--- config.mk ---
export PLATFORM = ihp-sg13g2
export DESIGN_NAME = keypad_scanner_flat
export DESIGN_NICKNAME = d
export VERILOG_FILES = /design/src/rtl/keypad_scanner_if.sv /design/src/rtl/keypad_scanner.sv /design/src/flat_wrapper.sv
export SDC_FILE = /design/constraint.sdc
export NUM_CORES = 1
export LEC_CHECK = 0
export ABC_AREA = 1
export BUFFER_PORTS_ARGS = -buffer_cell sg13g2_buf_2
export CAP_MARGIN = 20
export CORE_MARGIN = 24
export CORE_UTILIZATION = 45
export CTS_BUF_LIST = sg13g2_buf_4
export CTS_CLUSTER_DIAMETER = 80
export DETAILED_ROUTE_END_ITERATION = 10
export GPL_TIMING_DRIVEN = 0
export PLACE_DENSITY_LB_ADDON = 0.25
export SLEW_MARGIN = 10
export SYNTH_ARGS = -nofsm -noshare
export SYNTH_HDL_FRONTEND = slang
export SYNTH_SLANG_ARGS = --single-unit
--- constraint.sdc ---
create_clock -name clk -period 1.13 [get_ports clk]
set_input_delay 0 -clock clk [delete_from_list [all_inputs] [get_ports clk]]
set_output_delay 0 -clock clk [all_outputs]
set_load 0.02 [all_outputs]
--- src/rtl/keypad_scanner_if.sv ---
// Keypad-side lines and accepted-key outputs of the 4x4 keypad scanner.
interface keypad_scanner_if;
  logic [3:0] col_in;
  logic [3:0] row_out;
  logic [3:0] key_code;
  logic       data_ready;

  modport master (
    input  col_in,
    output row_out,
    output key_code,
    output data_ready
  );

  modport slave (
    output col_in,
    input  row_out,
    input  key_code,
    input  data_ready
  );
endinterface

--- src/rtl/keypad_scanner.sv ---
// 4x4 matrix keypad scanner: one-cold row scan, debounced press/release,
// one accepted key per press with no auto-repeat.
module keypad_scanner #(
  parameter int unsigned SCAN_DIV        = 1000,
  parameter int unsigned DEBOUNCE_CYCLES = 20000
) (
  input  logic             clk,
  input  logic             reset_in,
  keypad_scanner_if.master kp
);

  localparam int unsigned SCW = $clog2(SCAN_DIV);
  localparam int unsigned DBW = $clog2(DEBOUNCE_CYCLES);
  localparam logic [SCW-1:0] SC_LAST = SCW'(SCAN_DIV - 1);
  // The sampling/detection cycle itself counts as the first stable cycle,
  // so the counter only has to cover the remaining DEBOUNCE_CYCLES-1.
  localparam logic [DBW-1:0] DB_LAST = DBW'(DEBOUNCE_CYCLES - 2);

  typedef enum logic [1:0] {
    SCAN,
    DEBOUNCE,
    HELD,
    RELEASE
  } state_t;

  state_t           state_q, state_d;
  logic [1:0]       row_q, row_d;
  logic [1:0]       col_q, col_d;
  logic [SCW-1:0]   scan_q, scan_d;
  logic [DBW-1:0]   deb_q, deb_d;
  logic [3:0]       key_q, key_d;
  logic             ready_q, ready_d;
  logic [3:0]       row_out_q, row_out_d;
  logic [3:0]       sync1, col_s;
  logic [1:0]       low_col;

  always_ff @(posedge clk or negedge reset_in) begin
    if (!reset_in) begin
      sync1 <= '1;
      col_s <= '1;
    end else begin
      sync1 <= kp.col_in;
      col_s <= sync1;
    end
  end

  always_comb begin
    casez (col_s)
      4'b???0: low_col = 2'd0;
      4'b??01: low_col = 2'd1;
      4'b?011: low_col = 2'd2;
      default: low_col = 2'd3;
    endcase
  end

  always_ff @(posedge clk or negedge reset_in) begin
    if (!reset_in) begin
      state_q   <= SCAN;
      row_q     <= '0;
      col_q     <= '0;
      scan_q    <= '0;
      deb_q     <= '0;
      key_q     <= '0;
      ready_q   <= 1'b0;
      row_out_q <= 4'b1110;
    end else begin
      state_q   <= state_d;
      row_q     <= row_d;
      col_q     <= col_d;
      scan_q    <= scan_d;
      deb_q     <= deb_d;
      key_q     <= key_d;
      ready_q   <= ready_d;
      row_out_q <= row_out_d;
    end
  end

  always_comb begin
    state_d = state_q;
    row_d   = row_q;
    col_d   = col_q;
    scan_d  = scan_q;
    deb_d   = deb_q;
    key_d   = key_q;
    ready_d = 1'b0;
    unique case (state_q)
      SCAN: begin
        if (scan_q == SC_LAST) begin
          if (col_s != '1) begin
            col_d   = low_col;
            deb_d   = '0;
            state_d = DEBOUNCE;
          end else begin
            row_d  = row_q + 2'd1;
            scan_d = '0;
          end
        end else begin
          scan_d = scan_q + SCW'(1);
        end
      end
      DEBOUNCE: begin
        if (!col_s[col_q]) begin
          if (deb_q == DB_LAST) begin
            key_d   = {row_q, col_q};
            ready_d = 1'b1;
            deb_d   = '0;
            state_d = HELD;
          end else begin
            deb_d = deb_q + DBW'(1);
          end
        end else begin
          row_d   = row_q + 2'd1;
          scan_d  = '0;
          deb_d   = '0;
          state_d = SCAN;
        end
      end
      HELD: begin
        if (col_s[col_q]) begin
          deb_d   = '0;
          state_d = RELEASE;
        end
      end
      RELEASE: begin
        if (col_s[col_q]) begin
          if (deb_q == DB_LAST) begin
            row_d   = row_q + 2'd1;
            scan_d  = '0;
            deb_d   = '0;
            state_d = SCAN;
          end else begin
            deb_d = deb_q + DBW'(1);
          end
        end else begin
          deb_d   = '0;
          state_d = HELD;
        end
      end
      default: state_d = SCAN;
    endcase
    row_out_d = ~(4'b0001 << row_d);
  end

  assign kp.row_out    = row_out_q;
  assign kp.key_code   = key_q;
  assign kp.data_ready = ready_q;

endmodule

--- src/flat_wrapper.sv ---
// flat-port wrapper written by rule: the top's interface ports become plain ports
module keypad_scanner_flat 
#(
  parameter int unsigned SCAN_DIV        = 1000,
  parameter int unsigned DEBOUNCE_CYCLES = 20000
)
  (clk, reset_in, kp_col_in, kp_row_out, kp_key_code, kp_data_ready);
  keypad_scanner_if kp_i ();
  input  logic clk;
  input  logic reset_in;
  input wire logic [$bits(kp_i.col_in)-1:0] kp_col_in;
  output wire logic [$bits(kp_i.row_out)-1:0] kp_row_out;
  output wire logic [$bits(kp_i.key_code)-1:0] kp_key_code;
  output wire logic [$bits(kp_i.data_ready)-1:0] kp_data_ready;
  assign kp_i.col_in = kp_col_in;
  assign kp_row_out = kp_i.row_out;
  assign kp_key_code = kp_i.key_code;
  assign kp_data_ready = kp_i.data_ready;
  keypad_scanner #(.SCAN_DIV(SCAN_DIV), .DEBOUNCE_CYCLES(DEBOUNCE_CYCLES)) u_core (.clk(clk), .reset_in(reset_in), .kp(kp_i));
endmodule
Yosys cells after proc, flatten, opt, wreduce, memory -nomap -nowiden
Index checks and enable logic that the tools add are counted.
{"block": "classes", "order_cmp": 1, "n_eq_ne": 17, "n_addsub": 3, "multipliers": 0, "div_mod_pow": 0, "n_reduce_logical": 7, "bitwise_logic": 3, "shift": 1, "mux": 33}
{"op": "$mux W15", "count": 6}
{"op": "$pmux W15 S4", "count": 1}
{"op": "$mux W10", "count": 5}
{"op": "$pmux W10 S3", "count": 1}
{"op": "$mux W2", "count": 12}
{"op": "$add A15 B1 Y15 const B", "count": 1}
{"op": "$eq A15 B15 Y1 const B", "count": 1}
{"op": "$ne A2 B1 Y1 const B", "count": 6}
{"op": "$pmux W2 S3", "count": 2}
{"op": "$add A10 B1 Y10 const B", "count": 1}
{"op": "$eq A10 B10 Y1 const B", "count": 1}
{"op": "$reduce_and A5 Y1", "count": 2}
{"op": "$reduce_and A3 Y1", "count": 3}
{"op": "$pmux W2 S4", "count": 1}
{"op": "$ne A3 B3 Y1 const B", "count": 2}
{"op": "$eq A2 B1 Y1 const B", "count": 2}
{"op": "$eq A2 B2 Y1 const B", "count": 2}
{"op": "$mux W1", "count": 4}
{"op": "$ne A4 B4 Y1 const B", "count": 1}
{"op": "$not A4 Y4", "count": 1}
{"op": "$shl A1 B2 Y4 const A", "count": 1}
{"op": "$eq A3 B2 Y1 const B", "count": 1}
{"op": "$lt A2 B3 Y1 const B", "count": 1}
{"op": "$ne A3 B1 Y1 const B", "count": 1}
{"op": "5 further kinds", "count": 6}
{"block": "word_totals", "rom_bits": 0, "mem_count": 0, "register_bits": 48, "latch_bits": 0, "ramBits": 0}

Logic depth before layout (Yosys ltp)
{"block": "depth", "depth_word": 6, "mapped_depth": 13}

Least setup slack after synthesis
OpenSTA, ideal clock, no wires.
{"block": "synth_timing", "path_kind": "register -> register", "start": "register u_core.scan_q[0]", "end": "register u_core.deb_q[8]", "required_time_ns": 1.010, "stages_incl_launch_ff": 11, "path_slack_ns": 0.001, "arrival_ns": 1.009, "setup_ns": 0.120, "synth_period_minus_slack_ns": 1.129, "path_cell_list": "dfrbpq_1 -> nand3_1 -> nor3_2 -> nand2_2 -> nand3_1 -> buf_8 -> nand2_2 -> nor2b_2 -> and2_1 -> nor2_1 -> nor2_1"}
{"block": "synth_via", "elab_chain_cells": 3}
{"item": "start, declared", "line_no": "keypad_scanner.sv:29", "source": "logic [SCW-1:0] scan_q, scan_d;"}
{"item": "start signal, assigned", "line_no": "keypad_scanner.sv:70", "source": "scan_q <= scan_d;"}
{"item": "$eq A10 B10 Y1", "line_no": "keypad_scanner.sv:88", "source": "if (scan_q == SC_LAST) begin"}
{"item": "$ne A2 B1 Y1 (no line)"}
{"item": "$reduce_and A3 Y1 (no line)"}
{"item": "end signal, assigned", "line_no": "keypad_scanner.sv:62", "source": "deb_q <= '0;"}
{"item": "end signal, assigned", "line_no": "keypad_scanner.sv:71", "source": "deb_q <= deb_d;"}
{"item": "end, declared", "line_no": "keypad_scanner.sv:30", "source": "logic [DBW-1:0] deb_q, deb_d;"}
Every way passes these cells.
A chain may end at the register's enable or synchronous reset.

Worst setup path in the final report
{"block": "layout_timing", "start": "register u_core.scan_q[2]", "end": "register u_core.deb_q[8]"}
The elaborated chain is that of the path after synthesis.

==> impl_metrics.ini <==
[clock_network]
cts_buffers = 9
cts_tree = built
clkSinkCount = 48
clk_latency_ns = 0.23
cts.path.max_buffers = 2
clk_pin_slew_ns = 0.05
cts.htree.levels = 3
root_buffer = buf_4

[pwr]
power.switching_w = 0.000391
p_total_w = 0.00299
power_density_mw_per_mm2 = 548
vdd_drop_max_uv = 4690
p_sw_share_pct = 13.1
pwr-share-seq_pct = 76.5
power_frac_comb_pct = 1.8
intPower_w = 0.00260
power_frac_clock_pct = 21.7
power.leakage_nw = 240

[route]
drc = 0
ant_nets = 0
wl_per_cell_um = 21.0
dr_total_vias = 2153
routed_wl_um = 7710
first_pass_iters = 4
via_per_inst = 5.87
first_iter_violations = 122

[timing]
worstMarginPinSlew_ns = 0.226
drv_fanout = 0
grt_setup_unrepaired = true
fin_crit_ns = 1.23
timing.fmax_mhz = 810
skew_ns = 0.0125
hold_viol_final = 0
setup_viol = 37
finalMaxSlewViolations = 0
period_share_pct = 109
slew_headroom_pct = 91.0
timing.final.ws_setup_ns = -0.104
holdWs_ns = 0.182

[floorplanning]
pin_count = 15
core_area_mm2 = 0.00871
initial_utilization_pct = 47.8
die_h_um = 144
dieArea_mm2 = 0.0208
n_tap_cell = 0
placementRows = 24
die_w_um = 144

[synth]
ys_seq_area_share_pct = 56.4
synthTopCellsByArea = dfrbpq_1 (56%), nand2_1 (8.2%), nor2_1 (6.8%)
syn-instance-count = 273
yosysTopAreaCellShare_pct = 56.4
syn-num-nets = 279
syn-cell-area_mm2 = 0.00417
yosys.area.top_type = dfrbpq_1
synthDistinctLibCells = 24
ys_ff_latch = 48
avgSynthCellArea_um2 = 15.3
ys_warn_count = 1

[place]
port_buffers = 14
hpwlAfterDp_um = 4710
place_congestion = 0.461
dp.cells = 298
placed_cell_area_mm2 = 0.00437

[worst_setup_path]
critPathKind = flip-flop to flip-flop
crit_path_start_kind = flip-flop
cp_max_fo = 3
crit_arrival_ns = 1.34
cp-end-kind = flip-flop
crit_required_ns = 1.24
r2r_slack_ns = -0.10

[finish]
layout.nets = 375
finalNonFillerCells = 367
layout_commonest_cell = buf_1
n_antenna_cell = 0
final_cell_mix = buf_1 (49), dfrbpq_1 (31), inv_1 (30), nand2_1 (26), nand2_2 (25)
multiInputGateArea_mm2 = 0.00183
seqCellArea_mm2 = 0.00238
drive_gt1_share_pct = 38.7
fill_cells = 431
final_area_mm2 = 0.00546
area.growth.synth_to_final_pct = 31.1

[hold_path]
hold_class = flip-flop to flip-flop

[flow_run]
maxCapViolations = 0

[grt]
track_usage_pct = 4.85
grt_pass1_vias = 1989
grt_max_degree = 9
grt_pass1_wl_um = 11800
gr-total-overflow = 0
antenna_found_initial = 0

[run_status]
status = complete, but fails checks
violations = negative setup slack
==> critical path, cell delays in order, from the launching register on <==
cell and delay, ns:
dfrbpq_1 0.20, nand3_1 0.10, buf_2 0.10, nor3_2 0.11
nand2_2 0.11, nand3_1 0.08, buf_8 0.09, nand2_2 0.05
nor2b_2 0.07, and2_1 0.11, nor2_1 0.04, nor2_1 0.05
==> synthesized netlist by cell type <==
| master | number |
|---|---|
| nor2_2 | 4 |
| o21ai_1 | 13 |
| nor2b_1 | 4 |
| and2_1 | 1 |
| a22oi_1 | 1 |
| nand4_1 | 4 |
| nand2b_1 | 6 |
| inv_2 | 2 |
| a21o_1 | 2 |
| dfrbpq_1 | 48 |
| nand3_1 | 16 |
| nand2_2 | 4 |
| xor2_1 | 1 |
| nor2_1 | 39 |
| nor3_1 | 15 |
| and3_1 | 1 |
| buf_8 | 1 |
| nor3_2 | 2 |
| nand2_1 | 47 |
| a21oi_1 | 18 |
| or2_1 | 1 |
| inv_1 | 40 |
| nor2b_2 | 2 |
| nor4_1 | 1 |
==> routing by layer <==
layer	vias up	share of wire [%]	global-route usage, %	wire [um]
Metal2	976	56	12.6	4320
Metal3	72	40	7.37	3050
Metal1	1105	-	-	-
Metal4	0	4.4	0	339
Metal5	-	0	0	0
==> final timing paths <==
| path | startpoint | depth (start not counted) | to |
|---|---|---|---|
| worst max-delay path | u_core.scan_q[2]$_DFFE_PN0P_ | 11 | u_core.deb_q[8]$_DFFE_PN0P_ |
| min in group asynchronous | reset_in | 2 | u_core.deb_q[6]$_DFFE_PN0P_ |
| worst max register to register | u_core.scan_q[2]$_DFFE_PN0P_ | 11 | u_core.deb_q[8]$_DFFE_PN0P_ |
| worst min-delay path | u_core.sync1[3]$_DFF_PN1_ | 0 | u_core.col_s[3]$_DFF_PN1_ |
| max in group asynchronous | reset_in | 4 | u_core.deb_q[7]$_DFFE_PN0P_ |
| worst min register to register | u_core.sync1[3]$_DFF_PN1_ | 0 | u_core.col_s[3]$_DFF_PN1_ |
==> power by group through the flow <==
stage                     Clock [W]  Sequential [W]  Combinational, W
after global placement            0         0.00231         0.0000343
final                      0.000648         0.00229         0.0000539
after detailed placement          0         0.00231         0.0000416
after floorplan                   0         0.00231        0.00000739
after global routing       0.000719         0.00229         0.0000614
after CTS                  0.000661         0.00229         0.0000539
==> cell families (layout without fill, tap and decap cells) <==
logic type / count (synthesis) / in the layout / synth area share [%]
simple gates: 147 / 147 / 29.4
flops: 48 / 48 / 56.4
buf+inv: 43 / 137 / 6.14
compound gates: 34 / 34 / 7.62
xor+xnor: 1 / 1 / 0.348
==> flip-flops by register name, summed over array words and instances, names as in the netlist <==
| signal | count |
|---|---|
| u_core.scan_q | 10 |
| u_core.kp.key_code | 4 |
| u_core.row_q | 2 |
| u_core.kp.data_ready | 1 |
| u_core.col_q | 2 |
| u_core.kp.row_out | 4 |
| u_core.deb_q | 15 |
| u_core.sync1 | 4 |
| u_core.state_q | 2 |
| u_core.col_s | 4 |
==> layout make-up <==
type                            instances  area share [%]
Buffer                                  1           0.432
Timing Repair Buffer                   85            15.2
Inverter                               42            4.85
Multi-Input combinational cell        182            33.5
Sequential cell                        48            43.6
Clock buffer                            9            2.39
==> timing repair <==
action	CTS	global route
setup buffers	36	21
pin swaps	22	25
gates resized for setup	85	31
setup endpoints to repair	38	38
hold endpoints to repair	4	0
hold buffers	4	0
cloned	0	0
==> per-stage QoR <==
step	util (%)	TNS (ns)	setup slack [ns]
final	62.7	-2.49	-0.104
after global routing	62.7	-5.94	-0.226
after CTS	59.3	-0.852	-0.0658
after detailed placement	50.2	-7.64	-0.353
after global placement	49.3	-4.06	-0.187
after floorplan	-	0	0.00115
Note: power is estimated with default switching activity, not from simulation.
